This design was run with a modified .lib file in place of the original IHP SG13G2 PDK's. Gate delays, capacitances and power were changed (see the excerpt below), so these are not the results of the original IHP SG13G2. The PDK's .lef, .gds and wire RC files are unchanged.

--- config.mk ---
export PLATFORM = ihp-sg13g2
export DESIGN_NAME = timer_ctrl
export DESIGN_NICKNAME = d
export VERILOG_FILES = /design/src/rtl/timer_ctrl.sv
export SDC_FILE = /design/constraint.sdc
export NUM_CORES = 1
export LEC_CHECK = 0
export BUFFER_PORTS_ARGS = -buffer_cell sg13g2_buf_2
export CORE_MARGIN = 25
export CORE_UTILIZATION = 55
export CTS_BUF_LIST = sg13g2_buf_8
export DETAILED_ROUTE_END_ITERATION = 10
export GPL_TIMING_DRIVEN = 0
export LIB_FILES = /design/modified/sg13g2_stdcell_typ_1p20V_25C.lib
export PLACE_DENSITY_LB_ADDON = 0.08
export SLEW_MARGIN = 20
export SYNTH_ARGS = -nofsm -noshare
export SYNTH_HDL_FRONTEND = slang
export SYNTH_SLANG_ARGS = --single-unit
--- constraint.sdc ---
create_clock -name clk -period 4.6 [get_ports clk]
set_input_delay 0.46 -clock clk [delete_from_list [all_inputs] [get_ports clk]]
set_output_delay 0.46 -clock clk [all_outputs]
set_load 0.02 [all_outputs]
--- src/rtl/timer_ctrl.sv ---
// timer_ctrl: pushbutton-driven countdown timer controller with an alarm and a flashing display.
// Define TIMER_CTRL_DEBOUNCE_EN to debounce both buttons over DB_CYCLES clocks.
module timer_ctrl #(
  parameter int DB_CYCLES    = 50000,
  parameter int ALARM_CYCLES = 25000000,
  parameter int FLASH_CYCLES = 2500000
) (
  input  logic       clk,
  input  logic       rstn,
  input  logic       btn_set,
  input  logic       btn_start,
  input  logic       tmr_zero,
  output logic       tmr_load,
  output logic       tmr_en,
  output logic       alarm,
  output logic       disp_blank,
  output logic [2:0] state
);
  localparam logic [2:0] IDLE   = 3'd0;
  localparam logic [2:0] LOADED = 3'd1;
  localparam logic [2:0] RUN    = 3'd2;
  localparam logic [2:0] PAUSE  = 3'd3;
  localparam logic [2:0] ALARM  = 3'd4;
  localparam int AW = $clog2(ALARM_CYCLES + 1);
  localparam int FW = $clog2(FLASH_CYCLES + 1);

  logic [1:0] btn, s1_q, s2_q, vld_q, cond, prev_q, arm_q, ev;
  logic       set_ev, start_ev;

  assign btn = {btn_start, btn_set};

  // arm_q stays low until a button is seen released, so a press held through reset is ignored
  always_ff @(posedge clk) begin
    if (!rstn) begin
      s1_q   <= '0;
      s2_q   <= '0;
      vld_q  <= '0;
      prev_q <= '0;
      arm_q  <= '0;
    end else begin
      s1_q   <= btn;
      s2_q   <= s1_q;
      vld_q  <= {vld_q[0], 1'b1};
      prev_q <= cond;
      arm_q  <= arm_q | ({2{vld_q[1]}} & ~s2_q);
    end
  end

`ifdef TIMER_CTRL_DEBOUNCE_EN
  localparam int DW = $clog2(DB_CYCLES + 1);
  for (genvar i = 0; i < 2; i++) begin : g_db
    logic [DW-1:0] cnt_q;
    logic          c_q;
    always_ff @(posedge clk) begin
      if (!rstn) begin
        cnt_q <= '0;
        c_q   <= 1'b0;
      end else if (s2_q[i] != c_q) begin
        cnt_q <= (cnt_q == DW'(DB_CYCLES - 1)) ? '0 : cnt_q + 1'b1;
        c_q   <= (cnt_q == DW'(DB_CYCLES - 1)) ? s2_q[i] : c_q;
      end else begin
        cnt_q <= '0;
      end
    end
    assign cond[i] = c_q;
  end
`else
  assign cond = s2_q;
`endif

  assign ev       = cond & ~prev_q & arm_q;
  assign set_ev   = ev[0];
  assign start_ev = ev[1];

  logic [2:0]    state_q, state_d;
  logic          load_d, blank_q, blank_d, stay;
  logic [AW-1:0] acnt_q, acnt_d;
  logic [FW-1:0] fcnt_q, fcnt_d;
  logic          load_q, en_q, alarm_q;

  always_comb begin
    state_d = state_q;
    load_d  = 1'b0;
    case (state_q)
      IDLE: begin
        state_d = set_ev ? LOADED : IDLE;
        load_d  = set_ev;
      end
      LOADED: begin
        state_d = (!set_ev && start_ev) ? RUN : LOADED;
        load_d  = set_ev;
      end
      RUN: begin
        state_d = tmr_zero ? ALARM : set_ev ? LOADED : start_ev ? PAUSE : RUN;
        load_d  = !tmr_zero && set_ev;
      end
      PAUSE: begin
        state_d = set_ev ? LOADED : start_ev ? RUN : PAUSE;
        load_d  = set_ev;
      end
      ALARM: state_d = (set_ev || start_ev || acnt_q == AW'(ALARM_CYCLES - 1)) ? IDLE : ALARM;
      default: state_d = IDLE;
    endcase
  end

  // both alarm counters restart from zero on every ALARM entry
  assign stay    = (state_q == ALARM) && (state_d == ALARM);
  assign acnt_d  = stay ? acnt_q + 1'b1 : '0;
  assign fcnt_d  = (stay && fcnt_q != FW'(FLASH_CYCLES - 1)) ? fcnt_q + 1'b1 : '0;
  assign blank_d = stay && (blank_q ^ (fcnt_q == FW'(FLASH_CYCLES - 1)));

  always_ff @(posedge clk) begin
    if (!rstn) begin
      state_q <= IDLE;
      load_q  <= 1'b0;
      en_q    <= 1'b0;
      alarm_q <= 1'b0;
      blank_q <= 1'b0;
      acnt_q  <= '0;
      fcnt_q  <= '0;
    end else begin
      state_q <= state_d;
      load_q  <= load_d;
      en_q    <= state_d == RUN;
      alarm_q <= state_d == ALARM;
      blank_q <= blank_d;
      acnt_q  <= acnt_d;
      fcnt_q  <= fcnt_d;
    end
  end

  assign state      = state_q;
  assign tmr_load   = load_q;
  assign tmr_en     = en_q;
  assign alarm      = alarm_q;
  assign disp_blank = blank_q;
endmodule

--- ihp-sg13g2_excerpts/config.mk ---
# Some lines of ihp-sg13g2/config.mk
# A value set with ?= is a default, which the design's own settings replace.
export DONT_USE_CELLS += \
sg13g2_lgcp_1 \
sg13g2_sighold \
sg13g2_slgcp_1 \
sg13g2_dfrbp_2
export CORE_MARGIN ?= 17.5
export PLACE_DENSITY ?= 0.65
export MIN_ROUTING_LAYER    ?= Metal2
export MAX_ROUTING_LAYER    ?= Metal5
--- ihp-sg13g2_excerpts/tech.lef ---
# Some lines of ihp-sg13g2/lef/sg13g2_tech.lef
LAYER Metal1
  TYPE ROUTING ;
  DIRECTION HORIZONTAL ;
  PITCH 0.42 ;
  WIDTH 0.16 ;
END Metal1
LAYER Metal2
  TYPE ROUTING ;
  DIRECTION VERTICAL ;
  PITCH 0.48 ;
  WIDTH 0.20 ;
END Metal2
LAYER Metal3
  TYPE ROUTING ;
  DIRECTION HORIZONTAL ;
  PITCH 0.42 ;
  WIDTH 0.20 ;
END Metal3
LAYER Metal4
  TYPE ROUTING ;
  DIRECTION VERTICAL ;
  PITCH 0.48 ;
  WIDTH 0.20 ;
END Metal4
LAYER Metal5
  TYPE ROUTING ;
  DIRECTION HORIZONTAL ;
  PITCH 0.42 ;
  WIDTH 0.20 ;
END Metal5
# Some lines of ihp-sg13g2/lef/sg13g2_stdcell.lef
SITE CoreSite
  CLASS CORE ;
  SIZE 0.48 BY 3.78 ;
END CoreSite
--- ihp-sg13g2_excerpts/setRC.tcl ---
# Some lines of ihp-sg13g2/setRC.tcl
# kohm/um and pF/um, for estimates until the routed wires are extracted.
set_layer_rc -layer Metal2 -resistance 2.53519E-03 -capacitance 1.69121E-04
set_layer_rc -layer Metal3 -resistance 1.54329E-03 -capacitance 1.82832E-04
set_layer_rc -layer Metal4 -resistance 6.31424E-04 -capacitance 1.66454E-04
set_layer_rc -layer Metal5 -resistance 6.84051E-04 -capacitance 8.57431E-05
set_wire_rc -signal -resistance 2.07259E-03 -capacitance 1.73072E-04
set_wire_rc -clock -resistance 2.48603E-03 -capacitance 1.44812E-04
--- ihp-sg13g2_excerpts/modified/cells.lib ---
/* modified .lib (not the original values) */
/* Excerpt of the modified library that the flow read. It holds, for a selection of cell families,
   the type with the most instances after synthesis of run 1. Some cells of the worst setup path
   after synthesis of run 1 are included. Some of that path's arcs have their delay table, with only
   the index points near the path's slews and loads. The other tables are samples, cut to their
   first index points. Everything else is left out. */
/* /design/modified/sg13g2_stdcell_typ_1p20V_25C.lib (modified) */
library (sg13g2_stdcell_typ_1p20V_25C) {
  delay_model : table_lookup;
  capacitive_load_unit (1,pf);
  leakage_power_unit : "1pW";
  time_unit : "1ns";
  voltage_unit : "1V";
  nom_voltage : 1.2;
  power_lut_template (POWER_7x7ds1) {
    variable_1 : input_transition_time;
    variable_2 : total_output_net_capacitance;
  }
  lu_table_template (TIMING_DELAY_7x7ds1) {
    variable_1 : input_net_transition;
    variable_2 : total_output_net_capacitance;
  }
  power_lut_template (passive_POWER_7x1ds1) {
    variable_1 : input_transition_time;
  }
  cell (sg13g2_a21oi_1) {
    area : 9.072;
    cell_leakage_power : 95.0159;
    pin (Y) {
      direction : "output";
      function : "!((A1*A2)+B1)";
      timing () {
        related_pin : "A1";
        timing_sense : negative_unate;
        timing_type : combinational;
        cell_rise (TIMING_DELAY_7x7ds1) {
          index_1 ("0.0186, 0.0966, 0.174");
          index_2 ("0.001, 0.0234, 0.039");
          values ( \
            "0.0666125, 0.253758, 0.381605", \
            "0.10316, 0.29985, 0.428299", \
            "0.123166, 0.338602, 0.468685" \
          );
        }
      }
    }
    pin (A1) {
      direction : "input";
      capacitance : 0.00331531;
    }
    pin (A2) {
      direction : "input";
      capacitance : 0.00335444;
    }
    pin (B1) {
      direction : "input";
      capacitance : 0.00316612;
    }
  }
  cell (sg13g2_and2_1) {
    area : 9.072;
    cell_leakage_power : 169.26;
    pin (X) {
      direction : "output";
      function : "(A*B)";
      timing () {
        related_pin : "A";
        timing_sense : positive_unate;
        timing_type : combinational;
        cell_rise (TIMING_DELAY_7x7ds1) {
          index_1 ("0.0186, 0.0966, 0.174");
          index_2 ("0.001, 0.0234, 0.039");
          values ( \
            "0.127954, 0.260708, 0.345055", \
            "0.19008, 0.324713, 0.408913", \
            "0.230849, 0.367076, 0.451713" \
          );
        }
      }
    }
    pin (A) {
      direction : "input";
      capacitance : 0.00282224;
    }
    pin (B) {
      direction : "input";
      capacitance : 0.00281509;
    }
  }
  cell (sg13g2_buf_1) {
    area : 7.2576;
    cell_leakage_power : 143.412;
    pin (X) {
      direction : "output";
      function : "A";
    }
    pin (A) {
      direction : "input";
      capacitance : 0.00258026;
    }
  }
  cell (sg13g2_buf_8) {
    area : 23.5872;
    pin (X) {
      direction : "output";
      function : "A";
      timing () {
        related_pin : "A";
        timing_sense : positive_unate;
        timing_type : combinational;
        cell_rise (TIMING_DELAY_7x7ds1) {
          index_1 ("0.174, 0.3294");
          index_2 ("0.001, 0.1872, 0.312");
          values ( \
            "0.156124, 0.256418, 0.314002", \
            "0.203074, 0.309259, 0.366377" \
          );
        }
      }
    }
    pin (A) {
      direction : "input";
      capacitance : 0.00976499;
    }
  }
  cell (sg13g2_dfrbpq_1) {
    area : 48.9888;
    cell_leakage_power : 311.415;
    pin (Q) {
      direction : "output";
      function : "IQ";
      timing () {
        related_pin : "CLK";
        timing_sense : non_unate;
        timing_type : rising_edge;
        cell_rise (TIMING_DELAY_7x7ds1) {
          index_1 ("0.0186, 0.0966");
          index_2 ("0.001, 0.0234, 0.039");
          values ( \
            "0.31575, 0.447543, 0.535041", \
            "0.391644, 0.524598, 0.612331" \
          );
        }
      }
    }
    pin (CLK) {
      direction : "input";
      capacitance : 0.00296356;
      internal_power () {
        rise_power (passive_POWER_7x1ds1) {
          index_1 ("0.0186, 0.0966, 0.174");
          values ( \
            "0.0186691, 0.0180162, 0.0180609" \
          );
        }
      }
    }
    pin (D) {
      direction : "input";
      capacitance : 0.00151899;
    }
    pin (RESET_B) {
      direction : "input";
      capacitance : 0.00544273;
    }
    ff (IQ,IQN) {
      clear : "RESET_B'";
      clocked_on : "CLK";
      next_state : "D";
    }
  }
  cell (sg13g2_inv_1) {
    area : 5.4432;
    cell_leakage_power : 74.9738;
    pin (Y) {
      direction : "output";
      function : "!(A)";
      timing () {
        related_pin : "A";
        timing_sense : negative_unate;
        timing_type : combinational;
        cell_rise (TIMING_DELAY_7x7ds1) {
          index_1 ("0.0186, 0.0966, 0.174");
          index_2 ("0.001, 0.0234, 0.039");
          values ( \
            "0.0250889, 0.103574, 0.156327", \
            "0.0485967, 0.155402, 0.210257", \
            "0.0603403, 0.196457, 0.257709" \
          );
        }
      }
    }
    pin (A) {
      direction : "input";
      capacitance : 0.0028101;
    }
  }
  cell (sg13g2_nand2_1) {
    area : 7.2576;
    cell_leakage_power : 80.4331;
    pin (Y) {
      direction : "output";
      function : "!(A*B)";
    }
    pin (A) {
      direction : "input";
      capacitance : 0.00383829;
    }
    pin (B) {
      direction : "input";
      capacitance : 0.0039609;
    }
  }
  cell (sg13g2_nand2_2) {
    area : 10.8864;
    pin (Y) {
      direction : "output";
      function : "!(A*B)";
      timing () {
        related_pin : "B";
        timing_sense : negative_unate;
        timing_type : combinational;
        cell_rise (TIMING_DELAY_7x7ds1) {
          index_1 ("0.3294, 0.6408");
          index_2 ("0.001, 0.0468");
          values ( \
            "0.114937, 0.329019", \
            "0.143703, 0.445789" \
          );
        }
      }
    }
    pin (A) {
      direction : "input";
      capacitance : 0.00743685;
    }
    pin (B) {
      direction : "input";
      capacitance : 0.00759846;
    }
  }
  cell (sg13g2_nand4_1) {
    area : 10.8864;
    pin (Y) {
      direction : "output";
      function : "!(A*B*C*D)";
      timing () {
        related_pin : "A";
        timing_sense : negative_unate;
        timing_type : combinational;
        cell_fall (TIMING_DELAY_7x7ds1) {
          index_1 ("0.174, 0.3294, 0.6408");
          index_2 ("0.001, 0.0234, 0.039");
          values ( \
            "0.15052, 0.448063, 0.631195", \
            "0.189536, 0.53698, 0.729223", \
            "0.246698, 0.678382, 0.899492" \
          );
        }
      }
    }
    pin (A) {
      direction : "input";
      capacitance : 0.00381847;
    }
    pin (B) {
      direction : "input";
      capacitance : 0.00400375;
    }
    pin (C) {
      direction : "input";
      capacitance : 0.00402866;
    }
    pin (D) {
      direction : "input";
      capacitance : 0.00398912;
    }
  }
  cell (sg13g2_nor2_1) {
    area : 7.2576;
    cell_leakage_power : 88.7281;
    pin (Y) {
      direction : "output";
      function : "!(A+B)";
      timing () {
        related_pin : "A";
        timing_sense : negative_unate;
        timing_type : combinational;
        cell_fall (TIMING_DELAY_7x7ds1) {
          index_1 ("0.0186, 0.0966");
          index_2 ("0.001, 0.0234");
          values ( \
            "0.0407381, 0.124188", \
            "0.0833275, 0.19966" \
          );
        }
      }
      internal_power () {
        related_pin : "B";
        rise_power (POWER_7x7ds1) {
          index_1 ("0.0186, 0.0966");
          index_2 ("0.001, 0.0234");
          values ( \
            "0.00364995, 0.00433264", \
            "0.00351364, 0.00391876" \
          );
        }
      }
    }
    pin (A) {
      direction : "input";
      capacitance : 0.00346638;
    }
    pin (B) {
      direction : "input";
      capacitance : 0.00332773;
    }
  }
  cell (sg13g2_nor4_2) {
    area : 21.7728;
    pin (Y) {
      direction : "output";
      function : "!(A+B+C+D)";
      timing () {
        related_pin : "C";
        timing_sense : negative_unate;
        timing_type : combinational;
        cell_rise (TIMING_DELAY_7x7ds1) {
          index_1 ("0.3294, 0.6408, 1.263");
          index_2 ("0.001, 0.0468, 0.078");
          values ( \
            "0.249329, 0.755132, 1.05804", \
            "0.298305, 0.899447, 1.22003", \
            "0.373318, 1.12365, 1.49273" \
          );
        }
      }
    }
    pin (A) {
      direction : "input";
      capacitance : 0.00656512;
    }
    pin (B) {
      direction : "input";
      capacitance : 0.00651756;
    }
    pin (C) {
      direction : "input";
      capacitance : 0.00646615;
    }
    pin (D) {
      direction : "input";
      capacitance : 0.00630873;
    }
  }
  cell (sg13g2_o21ai_1) {
    area : 9.072;
    cell_leakage_power : 110.177;
    pin (Y) {
      direction : "output";
      function : "!((A1+A2)*B1)";
      timing () {
        related_pin : "A1";
        timing_sense : negative_unate;
        timing_type : combinational;
        cell_rise (TIMING_DELAY_7x7ds1) {
          index_1 ("0.0186, 0.0966");
          index_2 ("0.001, 0.0234");
          values ( \
            "0.102936, 0.344386", \
            "0.146836, 0.394289" \
          );
        }
      }
    }
    pin (A1) {
      direction : "input";
      capacitance : 0.00397843;
    }
    pin (A2) {
      direction : "input";
      capacitance : 0.00394191;
    }
    pin (B1) {
      direction : "input";
      capacitance : 0.00378736;
    }
  }
  cell (sg13g2_or4_1) {
    area : 14.5152;
    cell_leakage_power : 126.591;
    pin (X) {
      direction : "output";
      function : "(A+B+C+D)";
      timing () {
        related_pin : "A";
        timing_sense : positive_unate;
        timing_type : combinational;
        cell_rise (TIMING_DELAY_7x7ds1) {
          index_1 ("0.0186, 0.0966, 0.174");
          index_2 ("0.001, 0.0234, 0.039");
          values ( \
            "0.118888, 0.241456, 0.319222", \
            "0.194709, 0.317008, 0.3948", \
            "0.247102, 0.371575, 0.449083" \
          );
        }
      }
    }
    pin (A) {
      direction : "input";
      capacitance : 0.0034936;
    }
    pin (B) {
      direction : "input";
      capacitance : 0.00337115;
    }
    pin (C) {
      direction : "input";
      capacitance : 0.00332693;
    }
    pin (D) {
      direction : "input";
      capacitance : 0.00321609;
    }
  }
  cell (sg13g2_tiehi) {
    area : 7.2576;
    cell_leakage_power : 34.8397;
    pin (L_HI) {
      direction : "output";
      function : "1";
    }
  }
  cell (sg13g2_xor2_1) {
    area : 14.5152;
    cell_leakage_power : 110.89;
    pin (X) {
      direction : "output";
      function : "(A^B)";
      timing () {
        related_pin : "A";
        timing_sense : non_unate;
        timing_type : combinational;
        cell_rise (TIMING_DELAY_7x7ds1) {
          index_1 ("0.0186, 0.0966, 0.174");
          index_2 ("0.001, 0.0234");
          values ( \
            "0.0828039, 0.26884", \
            "0.123149, 0.315511", \
            "0.147838, 0.354798" \
          );
        }
      }
      internal_power () {
        related_pin : "B";
        rise_power (POWER_7x7ds1) {
          index_1 ("0.0186, 0.0966");
          index_2 ("0.001, 0.0234");
          values ( \
            "0.011355, 0.0106859", \
            "0.0102414, 0.0101527" \
          );
        }
      }
    }
    pin (A) {
      direction : "input";
      capacitance : 0.00557291;
    }
    pin (B) {
      direction : "input";
      capacitance : 0.00498154;
    }
  }
}
Results with the modified .lib:
After elaboration in Yosys (flattened, before gate mapping)
Cells that the tools add are included.
{ "word_totals": {"elab_cells": 55, "reg_bits": 64, "out_inout_bits": 7} }
{ "classes": {"add_sub_neg": 2, "n_mux": 11, "bitwise_logic": 7, "eq_ne": 9, "n_reduce_logical": 13} }
{ "op_table": {"columns": ["operator", "count"], "rows": [
  ["$add A25 B1 Y25 const B", 1],
  ["$eq A25 B25 Y1 const B", 1],
  ["$add A22 B1 Y22 const B", 1],
  ["$eq A22 B22 Y1 const B", 1],
  ["$ne A22 B22 Y1 const B", 1],
  ["$pmux W3 S5", 1],
  ["$eq A3 B2 Y1 const B", 3],
  ["$and A2 B2 Y2", 3],
  ["$eq A3 B3 Y1 const B", 2],
  ["$mux W2", 3],
  ["$mux W3", 2],
  ["$logic_and A1 B1 Y1", 5],
  ["$mux W1", 4],
  ["$not A2 Y2", 2],
  ["$reduce_and A2 Y1", 2],
  ["$eq A3 B1 Y1 const B", 1],
  ["$logic_not A3 Y1", 1],
  ["$reduce_or A3 Y1", 1],
  ["$logic_not A1 Y1", 2],
  ["$logic_or A1 B1 Y1", 2],
  ["$or A2 B2 Y2", 1],
  ["$pmux W1 S2", 1],
  ["$xor A1 B1 Y1", 1]
]} }

Logic depth before layout (Yosys ltp)
Gate-level depths: netlist of run 1.
{ "logic_depth": {"ltp_word": 11, "ltp_mapped": 6, "mapped_depth_nobuf": 5} }

Worst setup path before layout of run 1
No wires, ideal clock.
{ "synth_path": {"kind": "reg2reg", "startpoint": "reg acnt_q[0]", "endpoint": "reg acnt_q[8]", "t_required_ns": 4.326, "synth_period_minus_slack_ns": 2.804, "path_stages_with_launch": 7, "t_arrival_ns": 2.529, "setup_ns": 0.274, "path_slack_ns": 1.796, "cell_sequence": "dfrbpq_1 nand4_1 nor4_2 nand4_1 nand2_2 buf_8 nor2_1"} }
{ "synth_between": {"elab_chain_cells": 7} }
{ "synth_lines": {"columns": ["item", "line", "source"], "rows": [
  ["start: declaration", "77", "logic [AW-1:0] acnt_q, acnt_d;"],
  ["start signal: assignment", "127", "acnt_q <= acnt_d;"],
  ["$eq A25 B25 Y1", "101", "ALARM: state_d = (set_ev || start_ev || acnt_q == AW'(ALARM_CYCLES - 1)) ? IDLE : ALARM;"],
  ["$logic_or A1 B1 Y1", "101", null],
  ["$mux W3", "101", null],
  ["$pmux W3 S5", "84", "case (state_q)"],
  ["$eq A3 B3 Y1", "107", "assign stay = (state_q == ALARM) && (state_d == ALARM);"],
  ["$logic_and A1 B1 Y1", "107", null],
  ["$reduce_and A2 Y1 (no source line)", null, null]
]} }
Several ways; a longest one is shown, not always the timed one.
A chain may end at the register's enable or synchronous reset.

Worst setup path after layout of run 1
{ "layout_path": {"startpoint": "reg acnt_q[0]", "endpoint": "reg acnt_q[22]"} }
The elaborated chain is that of the path after synthesis.

Use of the excerpt's cells after synthesis of run 1
{ "synth_cells_by_type": {"columns": ["lib_cell", "count", "area_um2"], "rows": [
  ["dfrbpq_1", 63, 3086.3],
  ["nor2_1", 57, 413.7],
  ["xor2_1", 30, 435.5],
  ["nand2_1", 19, 137.9],
  ["and2_1", 16, 145.2],
  ["nand4_1", 15, 163.3],
  ["inv_1", 11, 59.9],
  ["a21oi_1", 5, 45.4],
  ["o21ai_1", 3, 27.2],
  ["buf_1", 3, 21.8],
  ["buf_8", 2, 47.2],
  ["nor4_2", 1, 21.8],
  ["or4_1", 1, 14.5],
  ["nand2_2", 1, 10.9],
  ["tiehi", 1, 7.3],
  ["types not in the excerpt (10)", 65, 723.9],
  ["total", 293, 5361.6]
]} }

Worst setup path after synthesis of run 1, arc by arc
No wires, ideal clock.
{ "synth_path_start": {"kind": "reg2reg", "launch_clock_arrival_ns": 0.0000} }
{ "synth_path_arcs": {"columns": ["lib_cell", "pins", "edges", "input_transition_ns", "fanout", "load_pF", "arc_delay_ns", "t_out_ns"], "rows": [
  ["dfrbpq_1", "CLK -> Q", "rise -> rise", 0.0000, 5, 0.0206, 0.4124, 0.4124],
  ["nand4_1", "A -> Y", "rise -> fall", 0.1862, 6, 0.0250, 0.4741, 0.8865],
  ["nor4_2", "C -> Y", "fall -> rise", 0.4606, 8, 0.0315, 0.6339, 1.5204],
  ["nand4_1", "A -> Y", "rise -> fall", 0.5815, 2, 0.0111, 0.4240, 1.9445],
  ["nand2_2", "B -> Y", "fall -> rise", 0.3542, 9, 0.0439, 0.3243, 2.2688],
  ["buf_8", "A -> X", "rise -> rise", 0.2520, 10, 0.0343, 0.1982, 2.4669],
  ["nor2_1", "A -> Y", "rise -> fall", 0.0538, 1, 0.0015, 0.0623, 2.5292]
]} }
{ "synth_path_end": {"t_arrival_ns": 2.5292, "t_required_ns": 4.3255, "path_slack_ns": 1.7963} }

Results with the modified .lib:
==> results.md, run 1 <==
- At the pin with the least slew margin, the transition time is around 1000 ps.
- The total area inside the core boundary comes to around 9000 um^2.
- Summed over all instances, the cell type with the most area after synthesis is sg13g2_dfrbpq_1.
- The run finished, with violations left.
- In this run the static leakage power is around 0.14 uW.
- The first-pass GRT wire length is ~12000 um.
- The final period utilization is between 80% and 90%.
- Yosys attributes the largest share of cell area to sg13g2_dfrbpq_1 (58%), sg13g2_xor2_1 (8.1%), sg13g2_nor2_1 (7.7%).
- The number of global-route vias before repair is 2076.
- In the global route stage, Metal2 resource usage came out at 12.1%.
- The final hold violation count is 0.
- The total length of routed wires is slightly below 7000 um.
- A synthesized cell averages 18.3 um^2.
- Across the VDD grid, the largest voltage drop is roughly 4.2 mV.
- Metal2 is the most crowded layer.
- The global-route Metal3 utilization is about 7.3%.
- The clock period minus final worst setup slack is about 3800 ps.
- The setup slack of the critical path after layout is between 800 and 900 ps.
- After legalization and detailed placement, the total HPWL measured between 5000 and 6000 um.
- Static timing analysis puts the maximum clock frequency at 0.264 GHz.
- The number of buffers created by CTS is 17.
- Clock-pin slew was measured on the worst setup and hold paths at about 40 ps.
- The die covers approximately 22000 um^2.
- The latest clock arrival within the worst-skew pair is 320 ps.
- The Metal4 global-route usage is 0.0839%.
- STA puts the critical path data arrival time at 3830 ps.
- The initial antenna violation count came to 0.
- CTS placed an instance of sg13g2_buf_8 at the clock tree root.
- Counting instances, the worst hold path has a depth of 1.
- The max-slew violation count is 0.
- For this run, the register share of the synthesized area comes to 57.6%.
- The synthesized netlist occupies a cell area of about 5400 um^2.
- The largest fanout on the critical path is 8.
- The clock skew after layout is around 2.5 ps.
- The clock passes through at most 2 buffers.
- The die is 149 um wide.
- For this design, the CTS-stage hold fixing added 0 buffers.
- Measured along the y axis, the die boundary spans roughly 150 um.
- The first detailed-routing pass ran for 4 iterations.
- The number of max-fanout violations in the final report is 1.
- The top cell type by area accounts for 57.6% of the synthesized area.
- The kind of end point of the critical path is a register.
- TritonCTS built the clock tree.
- For this floorplan the total number of well-tap instances is 0.
- The global route total overflow is 0.
- In this run, distinct cell masters in the synthesized netlist total 25.
- The number of fill cells in the layout is between 400 and 500.
- The number of cell instances on the worst register-to-register path is 8.
- The CTS sink count is 63.
- The worst setup path is launched from a register.
- The I/O pin count is 12.
- The final reports fail on fanout limit.
- The number of buffers added on ports is 11.
- For this run, the post-layout net count is around 400.
- The count of nets left with antenna violations once routing finished came out at 0.
- The post-route DRC violation count is 0.
- In this run, the number of DRC markers left after iteration 0 of detailed routing was around 110.
- Headroom to the max-slew limit came out at 59.9%.
- The worst hold-check path type is input pin to register.
- The count of max-cap constraint violations is 0.
- The H-tree was split into 4 levels.
- The global router's overall resource usage is around 4.7%.
- The number of warnings printed during yosys synthesis is 1.
- The register bit count reported by yosys is 63.
- The data required time at the worst endpoint is between 4000 and 5000 ps.
- The post-route netlist has 8.72% of its cells at a drive strength greater than 1.
- The cell count after synthesis came out at 293.
- Row generation in the floorplan step produced 25 rows.
- The setup-violating endpoint count in the final report is 0.
- For this configuration, the core starts out at a cell density of a little under 60%.
- Entering global routing, the biggest net connects 17 pins.
- Dividing total power by cell area gives a power density of roughly 280 nW/um^2.
- The number of buffers inserted by post-CTS setup repair is 0.
- The total via count after detailed routing is between 2000 and 2500.
- The repair_antennas step left the layout with diodes totalling 0.
- Dividing the detail-routed wire length by the instance count gives about 18 um.
- Post-CTS repair changed the size of 0 cells.
- The setup TNS is 0 ps.
- The worst setup timing slack at the placement stage is approximately 760 ps.
- The vias per cell is slightly above 5.
- The critical path is of the register to register type.
- Setup repair after global routing left no endpoint under its margin.
- The synthesis-to-finish area growth is 18.6%.
- Routability-driven placement finished with a final weighted congestion of 0.456.
==> worst paths after layout <==
path	slack, ps	end	from
max	820	acnt_q[22]	acnt_q[0]
min	320	vld_q[0]	rstn
max reg2reg	820	acnt_q[22]	acnt_q[0]
min reg2reg	560	cond[1]	s1_q[1]
==> critical path, stage by stage, from the launching register on <==
cell,delay [ps]
sg13g2_dfrbpq_1,470
sg13g2_nand4_1,590
sg13g2_nor4_2,830
sg13g2_nand4_1,540
sg13g2_nand2_2,160
sg13g2_buf_1,320
sg13g2_buf_8,200
sg13g2_buf_1,250
sg13g2_nor2_1,140
==> sequential cells by signal (all words and copies together) (netlist names) <==
signal	cells
state	3
s1_q	2
acnt_q	25
fcnt_q	22
vld_q	2
tmr_load	1
tmr_en	1
arm_q	2
disp_blank	1
prev_q	2
cond	2
==> per-stage QoR <==
step	power (uW)	utilization, %	area [um^2]	hold WS, ps	instances
after floorplan	1280	-	5810	525	355
after global placement	1290	63.9	5910	533	366
after detailed placement	1290	64.4	5950	543	372
after CTS	1810	68.7	6360	303	390
after global routing	1830	68.7	6360	303	390
final	1800	68.7	6360	320	390
==> cells in the mapped netlist <==
library cell / count
sg13g2_nor4_1: 5
sg13g2_nand3_1: 16
sg13g2_or4_1: 1
sg13g2_nor2b_1: 2
sg13g2_and3_1: 3
sg13g2_tiehi: 1
sg13g2_nand3b_1: 3
sg13g2_nand4_1: 15
sg13g2_dfrbpq_1: 63
sg13g2_o21ai_1: 3
sg13g2_inv_1: 11
sg13g2_buf_1: 3
sg13g2_nand2_1: 19
sg13g2_nor3_1: 10
sg13g2_buf_2: 2
sg13g2_a21oi_1: 5
sg13g2_nor2_1: 57
sg13g2_and2_1: 16
sg13g2_buf_8: 2
sg13g2_nor4_2: 1
sg13g2_xor2_1: 30
sg13g2_and4_1: 3
sg13g2_nand2b_1: 5
sg13g2_nand2_2: 1
sg13g2_xnor2_1: 16
==> power by group <==
group	internal, uW	switching, uW
Sequential	1260	1.51
Clock	371	153
Combinational	4.43	9.50
Total	1630	164
==> cells in the final DEF (no fill, tap or decap), drive strengths merged <==
cell type | Yosys | routed
nor4 | 6 | 6
and3 | 3 | 3
dfrbpq | 63 | 63
a21oi | 5 | 5
tiehi | 1 | 63
nand3 | 16 | 16
nor2 | 57 | 57
nor2b | 2 | 2
nor3 | 10 | 10
nand2 | 20 | 20
and4 | 3 | 3
xor2 | 30 | 30
and2 | 16 | 16
buf | 7 | 41
or4 | 1 | 1
nand3b | 3 | 3
nand2b | 5 | 5
inv | 11 | 12
xnor2 | 16 | 16
nand4 | 15 | 15
o21ai | 3 | 3
==> kinds of logic (layout without fill, tap and decap cells) <==
family | Yosys count | count (layout) | synth area share (%)
AOI/OAI and AO/OA | 8 | 8 | 1.35
and+or+nand+nor | 157 | 157 | 25.8
buffers and inverters | 18 | 53 | 2.74
xor gates and xnor gates | 46 | 46 | 12.5
other | 1 | 63 | 0.135
DFF | 63 | 63 | 57.6
==> layout make-up <==
class | instances | area, um^2 | area share, %
buffer | 7 | 87.1 | 1.37
clock buffer | 17 | 401 | 6.30
clock inverter | 1 | 5.44 | 0.0856
inverter | 11 | 59.9 | 0.941
multi-input combinational | 211 | 2120 | 33.3
sequential | 63 | 3090 | 48.5
tie | 63 | 457 | 7.19
timing repair buffer | 17 | 143 | 2.25
==> metal layers <==
metal   vias up  routed length [um]
Metal1     1151                   -
Metal2      841                3910
Metal5        -                   0
Metal3       23                2810
Metal4        0                 119
No activity file was read; power rests on OpenSTA's default activity.
==> run 2, diff against run 1 <==
Clock period 4.6 ns to 3.2 ns, I/O delays scaled along.
Results with the modified .lib:
==> run 2 against run 1 <==
Compared with the run above:
- the run still ends with fanout limit unresolved
- setup slack worse by 560 ps
- utilization grew 0.57 points
- fmax grew 29%
- largest cell class unchanged
- critical endpoint unchanged
- design area up 0.83%
- clock power up 44%
==> results.md, run 2 (same netlist as run 1, synthesis figures left out) <==
- The flow ran to the end, but the final reports show violations.
- The final reports fail on fanout limit.
- The number of buffers created by CTS was 17 (unchanged).
- The vias per cell was 5.19 (+0.44%).
- The total length of routed wires is 6940 um (+1.4%).
- The HPWL after detailed placement is 5060 um (unchanged).
- The CTS sink count is 63 (unchanged).
- The first-pass GRT wire length is 11600 um (+0.69%).
- The largest fanout on the critical path came to 8 (unchanged).
- The design area came to 6410 um^2 (+0.83%).
- The startpoint type of the worst setup path is a register.
- The top layer reached by signal wires is Metal4.
- The setup slack of the critical path after layout came to 255 ps (-560 ps).
- Leaving out fill and tap cells, the most frequent cells in the layout are sg13g2_dfrbpq_1 (63), sg13g2_tiehi (63), sg13g2_nor2_1 (57).
- The number of inserted diodes is 0 (unchanged).
- The I/O pin count is 12 (unchanged).
- The wire length on Metal2 was 3920 um (+0.28%).
- The net total in the final layout is 402 (+1.5%).
- The number of flip-flops in the largest register is 25 (unchanged).
- The largest incremental delay on the critical path is 460 ps (-370 ps).
- The number of optimization iterations in the first detailed-route pass is 5 (+1).
- The worst slack on hold paths came to 180 ps (-141 ps).
- The maximum clock path buffer count is 2 (unchanged).
- The total design power is 2580 uW (+44%).
- The final antenna-violating net count came to 0 (unchanged).
- TritonCTS built the clock tree.
- The data arrival time of the critical path was 2990 ps (-840 ps).
- The power per unit of standard cell area came to 403 nW/um^2 (+43%).
- The tightest min-delay check is of the input pin to register type.
- The slew of the pin with the lowest slew margin is 758 ps (-247 ps).
- The number of global-route vias before repair is 2091 (+0.72%).
- The highest achievable clock rate is 0.340 GHz (+29%).
- The setup-violating endpoint count in the final report came to 0 (unchanged).
- The number of H-tree levels is 4 (unchanged).
- The number of max-fanout violations in the final report is 1 (unchanged).
- The data required time at the worst endpoint is 3240 ps (-1400 ps).
- The utilization after layout is 69.3% (+0.57 points).
- The share of cells above drive strength 1 is 9.09% (+0.37 points).
- The cell with the biggest individual delay on the critical path is sg13g2_dfrbpq_1.
- The worst vdd rail ir drop is 5.99 mV (+44%).
- The routed length per placed instance is 17.5 um (about the same).
- The post-route DRC violation count was 0 (unchanged).
- The number of well taps is 0 (unchanged).
- The count of max-cap constraint violations was 0 (unchanged).
- The clock period minus final worst setup slack is 2940 ps (-840 ps).
- The placeable core region is 9250 um^2 (unchanged).
- The initial cell density of the core came to 57.9% (unchanged).
- The routability-driven placement congestion ratio is 0.456 (unchanged).
- The latest clock arrival within the worst-skew pair is 320 ps (about the same).
- Ranked by flip-flop count, first place goes to acnt_q.
- The area enclosed by the die boundary is 22100 um^2 (unchanged).
- The Metal3 layer wire length in the routed design is 2830 um (+0.75%).
- The cell family contributing the most delay on the critical path is simple AND/OR/NAND/NOR gates.
- The final period utilization is 92.0% (+9.8 points).
- The worst setup path is captured at a register.
- The placed standard-cell area was 5950 um^2 (unchanged).
- The clock root buffer is sg13g2_buf_8.
- The worst path buffer plus inverter count is 4 (+1).
- The final hold violation count is 0 (unchanged).
- The critical path goes through nand4_1 -> nor4_2 -> nand4_1 -> buf_1 -> nand2_2 -> buf_1 -> buf_8 -> buf_1 -> nor2_1.
- The worst slew slack as a fraction of its limit was 69.8% (+9.9 points).
- The die height is 149 um (unchanged).
- The clock skew after layout is 2.94 ps (+0.410 ps).
- The violation count after the first detailed-route iteration is 109 (+3.8%).
- The initial antenna violation count is 0 (unchanged).
- The floorplan row count is 25 (unchanged).
- The reported leakage power was 0.141 uW (-0.97%).
- The max-slew violation count is 0 (unchanged).
- The global router's overall resource usage is 4.77% (+0.027 points).
- The width of the chip was 149 um (unchanged).
- The routed wire length on Metal4 is 185 um (+55%).
- The global route total overflow is 0 (unchanged).
- Relative to the synthesized area, the layout overhead comes to 19.6%.
- The type of the worst setup path is register to register.
- The worst setup timing slack at the placement stage is -644 ps (-1400 ps).
- The total via count after detailed routing was 2055 (+2.0%).
- The number of buffers added on ports is 11 (unchanged).
- The pin count of the biggest net entering global routing is 17 (unchanged).
- The most common cell type on the critical path is sg13g2_buf_1.
- The clock transition at the registers of the reported paths came to 40 ps (about the same).
-- run 2: cell types whose count changed in the layout (fill, tap and decap cells not counted), sizes merged --
cell  previous run  this run
buf             41        47
-- run 2: through the flow --
step	std cells	setup TNS, ps
2_1_floorplan	355	0
3_3_place_gp	366	-5160
3_5_place_dp	372	-17060
4_1_cts	392	0
5_1_grt	396	-65.7
6_report	396	0
-- run 2: where the power goes --
group | switching [uW] | internal (uW) | total (uW)
clock | 220 | 534 | 755
combinational | 13.7 | 6.37 | 20.1
sequential | 2.17 | 1810 | 1810
-- run 2: path summary, 6_finish.rpt --
path / start / endpoint / slack (ps) / cells past startpoint
setup / recovery: acnt_q[11] / acnt_q[22] / 260 / 9
hold / removal: rstn / vld_q[0] / 180 / 1
setup reg to reg: acnt_q[11] / acnt_q[22] / 260 / 9
hold reg to reg: s1_q[1] / cond[1] / 560 / 1
-- run 2: routing by layer --
layer,track usage (%),up-vias
Metal4,0.0839,0
Metal3,7.33,40
Metal5,0,-
Metal2,12.2,850
Metal1,-,1165
-- run 2: worst reg2reg max path, delay by kind of cell (launching register included) --
family                 cells  stage delay (ps)
flip-flops                 1              460
AND/OR/NAND/NOR            5             1270
buffers and inverters      4              940
-- run 2: what timing repair did --
item / CTS / global route
pin swaps: 2 / 3
setup buffers: 2 / 4
resized for setup: 0 / 1
cloned: 0 / 0
endpoints found under the setup margin: 43 / 15
hold buffers: 0 / 0
-- run 2: area by class of cell --
type                    instances  area, um^2
fillers                       448        2840
multi-input cells             211        2130
inverters                      11        59.9
clock buffers                  17         401
plain buffers                   7        87.1
flip-flops and latches         63        3090
repair buffers                 23         189
clock inverters                 1        5.44
tie cells                      63         457
==> run 3, diff against run 2 <==
Settings changed: CORE_UTILIZATION 55 to 54, CTS_BUF_LIST sg13g2_buf_8 to sg13g2_buf_16.
Results with the modified .lib:
==> run 3 against run 2 <==
Compared with the run above:
- the flow still finishes with violations (fanout limit)
- largest power group unchanged
- power grew 23%
- flip-flop and latch count is the same
- largest cell class unchanged
- utilization grew 3.3 points
- critical path depth is the same
==> results.md, run 3 (same netlist as run 1, synthesis figures left out) <==
- The flow ran to the end, but the final reports show violations.
- The final reports fail on fanout limit.
- The number of fill cells in the layout is 408 (-8.9%).
- The final period utilization is 90.4% (-1.6 points).
- The maximum clock path buffer count came to 2 (unchanged).
- The largest fanout on the critical path is 8 (unchanged).
- The routed length per placed instance is 18.1 um (+3.5%).
- The post-route DRC violation count is 0 (unchanged).
- In this run the most used layer during global routing was Metal2.
- The global route total overflow is 0 (unchanged).
- The area of all sequential standard cells is 3090 um^2 (unchanged).
- The count of max-cap constraint violations is 0 (unchanged).
- The number of optimization iterations in the first detailed-route pass came to 4 (-1).
- The net total in the final layout was 403 (+0.25%).
- The vias per cell is 5.19 (about the same).
- The setup TNS was 0 ps (unchanged).
- The final hold violation count is 0 (unchanged).
- Setup repair after global routing left no endpoint under its margin.
- The die height was 150 um (+0.61%).
- The register ranked first by flip-flop count is acnt_q.
- The violation count after the first detailed-route iteration is 105 (-3.7%).
- The worst register-to-register path begins at acnt_q[11].
- The Metal4 global-route usage came to 0% (-0.084 points).
- In this run the worst setup path begins at acnt_q[11].
- The number of H-tree levels came to 4 (unchanged).
- The slew of the pin with the lowest slew margin was 955 ps (+197 ps).
- The global router's overall resource usage is 5.11% (+0.34 points).
- The largest incremental delay on the critical path is 440 ps (-20 ps).
- The final antenna-violating net count is 0 (unchanged).
- The HPWL after detailed placement is 5230 um (+3.3%).
- The post-cts repair resize count was 0 (unchanged).
- The pin count of the biggest net entering global routing is 17 (unchanged).
- The terminus of the critical flop-to-flop path is acnt_q[17].
- The type of the worst setup path is register to register.
- The width of the chip is 150 um (+0.61%).
- The library cells used most frequently in the layout, excluding fill and tap cells, are sg13g2_dfrbpq_1 (63), sg13g2_tiehi (63), sg13g2_nor2_1 (57).
- The power per unit of standard cell area is 469 nW/um^2 (+16%).
- The global-route Metal3 utilization is 7.79% (+0.46 points).
- The I/O pin count is 12 (unchanged).
- The clock transition at the registers of the reported paths was 30 ps (about the same).
- The worst slew slack as a fraction of its limit was 61.9% (-7.8 points).
- STA classifies the critical path endpoint as a register.
- The initial cell density of the core is 57.4% (-0.56 points).
- The initial antenna violation count is 0 (unchanged).
- The critical path ends at acnt_q[17].
- The first-pass GRT wire length is 12700 um (+9.2%).
- The number of inserted diodes is 0 (unchanged).
- The cell sitting at the root of the clock tree is a sg13g2_buf_16.
- The total via count after detailed routing came to 2060 (+0.24%).
- The highest achievable clock rate was 0.346 GHz (+1.8%).
- The floorplan row count is 25 (unchanged).
- The number of flip-flops in the largest register is 25 (unchanged).
- The placeable core region was 9340 um^2 (+0.98%).
- The Metal2 track demand over resource in global routing is 13.3% (+1.0 points).
- The worst vdd rail ir drop came to 5.33 mV (-11%).
- The number of well taps is 0 (unchanged).
- The number of global-route vias before repair is 2248 (+7.5%).
- The share of cells above drive strength 1 was 9.32% (+0.23 points).
- The area enclosed by the die boundary came to 22400 um^2 (+1.2%).
- The setup-violating endpoint count in the final report was 0 (unchanged).
- The number of buffers added on ports was 11 (unchanged).
- The max-slew violation count is 0 (unchanged).
- The data arrival time of the critical path is 2920 ps (-70 ps).
- Compared with the post-synthesis result, the final layout area differs by 26.6%.
- The data required time at the worst endpoint is 3220 ps (-20 ps).
- The clock skew after layout is 7.65 ps (+4.71 ps).
- The clock period minus final worst setup slack is 2890 ps (-51.1 ps).
- Traced cell by cell, the critical path runs through nand4_1 -> nor4_2 -> nand4_1 -> buf_2 -> nand2_2 -> buf_1 -> buf_8 -> buf_1 -> nor2_1.
- Among all stages on the critical path, the largest delay is contributed by sg13g2_dfrbpq_1.
- The number of max-fanout violations in the final report came to 1 (unchanged).
- The reported leakage power came to 0.149 uW (+5.8%).
- The startpoint type of the worst setup path is a register.
- The latest clock arrival within the worst-skew pair is 310 ps (about the same).
- The CTS sink count is 63 (unchanged).
- The routability-driven placement congestion ratio was 0.461 (+1.0%).
- The area of the multi-input gates is 2120 um^2 (-0.34%).
- The setup slack of the most critical reg-to-reg path is 310 ps (+50 ps).
- TritonCTS built the clock tree.
- The total design power is 3180 uW (+23%).
- The number of cell instances on the worst register-to-register path was 9 (unchanged).
- The total length of routed wires is 7200 um (+3.7%).
- The min-delay analysis places its worst path in the category input pin to register.
- The number of buffers created by CTS came to 17 (unchanged).
-- run 3: cell count changes in the layout (fill, tap and decap cells not counted), sizes merged --
cell  before  now
buf       47   48
-- run 3: worst max-delay path: cells and delay by family, from the launching register on --
family                 cells  cell delay [ps]
AND/OR/NAND/NOR            5             1240
buffers and inverters      4              930
flip-flops                 1              440
-- run 3: final cells by class --
class | count | area share [%]
Buffer | 7 | 1.28
Tie cell | 63 | 6.74
Sequential cell | 63 | 45.5
Clock buffer | 17 | 11.4
Inverter | 11 | 0.882
Timing Repair Buffer | 24 | 2.94
Multi-Input combinational cell | 211 | 31.2
Clock inverter | 1 | 0.0802
-- run 3: metal layers --
metal / wire length [um] / vias to the layer above
Metal5: 0 / -
Metal4: 63 / 0
Metal3: 2980 / 16
Metal2: 4150 / 874
Metal1: - / 1170
-- run 3: worst min path at each step --
stage          startpoint       end  cells after the start
2_1_floorplan        rstn  vld_q[0]                      0
3_3_place_gp         rstn  vld_q[0]                      1
3_5_place_dp         rstn  vld_q[0]                      1
4_1_cts              rstn  vld_q[0]                      1
5_1_grt              rstn  vld_q[0]                      1
6_report             rstn  vld_q[0]                      1
-- run 3: report_power, final --
| part | internal, uW | switching [uW] | total, uW |
|---|---|---|---|
| Sequential | 1810 | 2.12 | 1810 |
| Clock | 1060 | 290 | 1350 |
| Combinational | 6.37 | 13.6 | 20.0 |
-- run 3: timing repair --
action | in CTS | in global routing
pin swaps | 2 | 4
cloned | 0 | 0
hold buffers | 0 | 0
setup buffers | 3 | 4
endpoints found under the setup margin | 46 | 32
-- run 3: metrics by stage --
step	cells	hold slack (ps)	cell area [um^2]	utilization [%]	worst slack [ps]
after floorplan	355	385	5810	-	396
after global placement	366	505	5910	63.3	-471
after detailed placement	372	517	5950	63.7	-784
after CTS	393	185	6760	72.3	170
after global routing	397	176	6790	72.6	28.8
final	397	191	6790	72.6	306
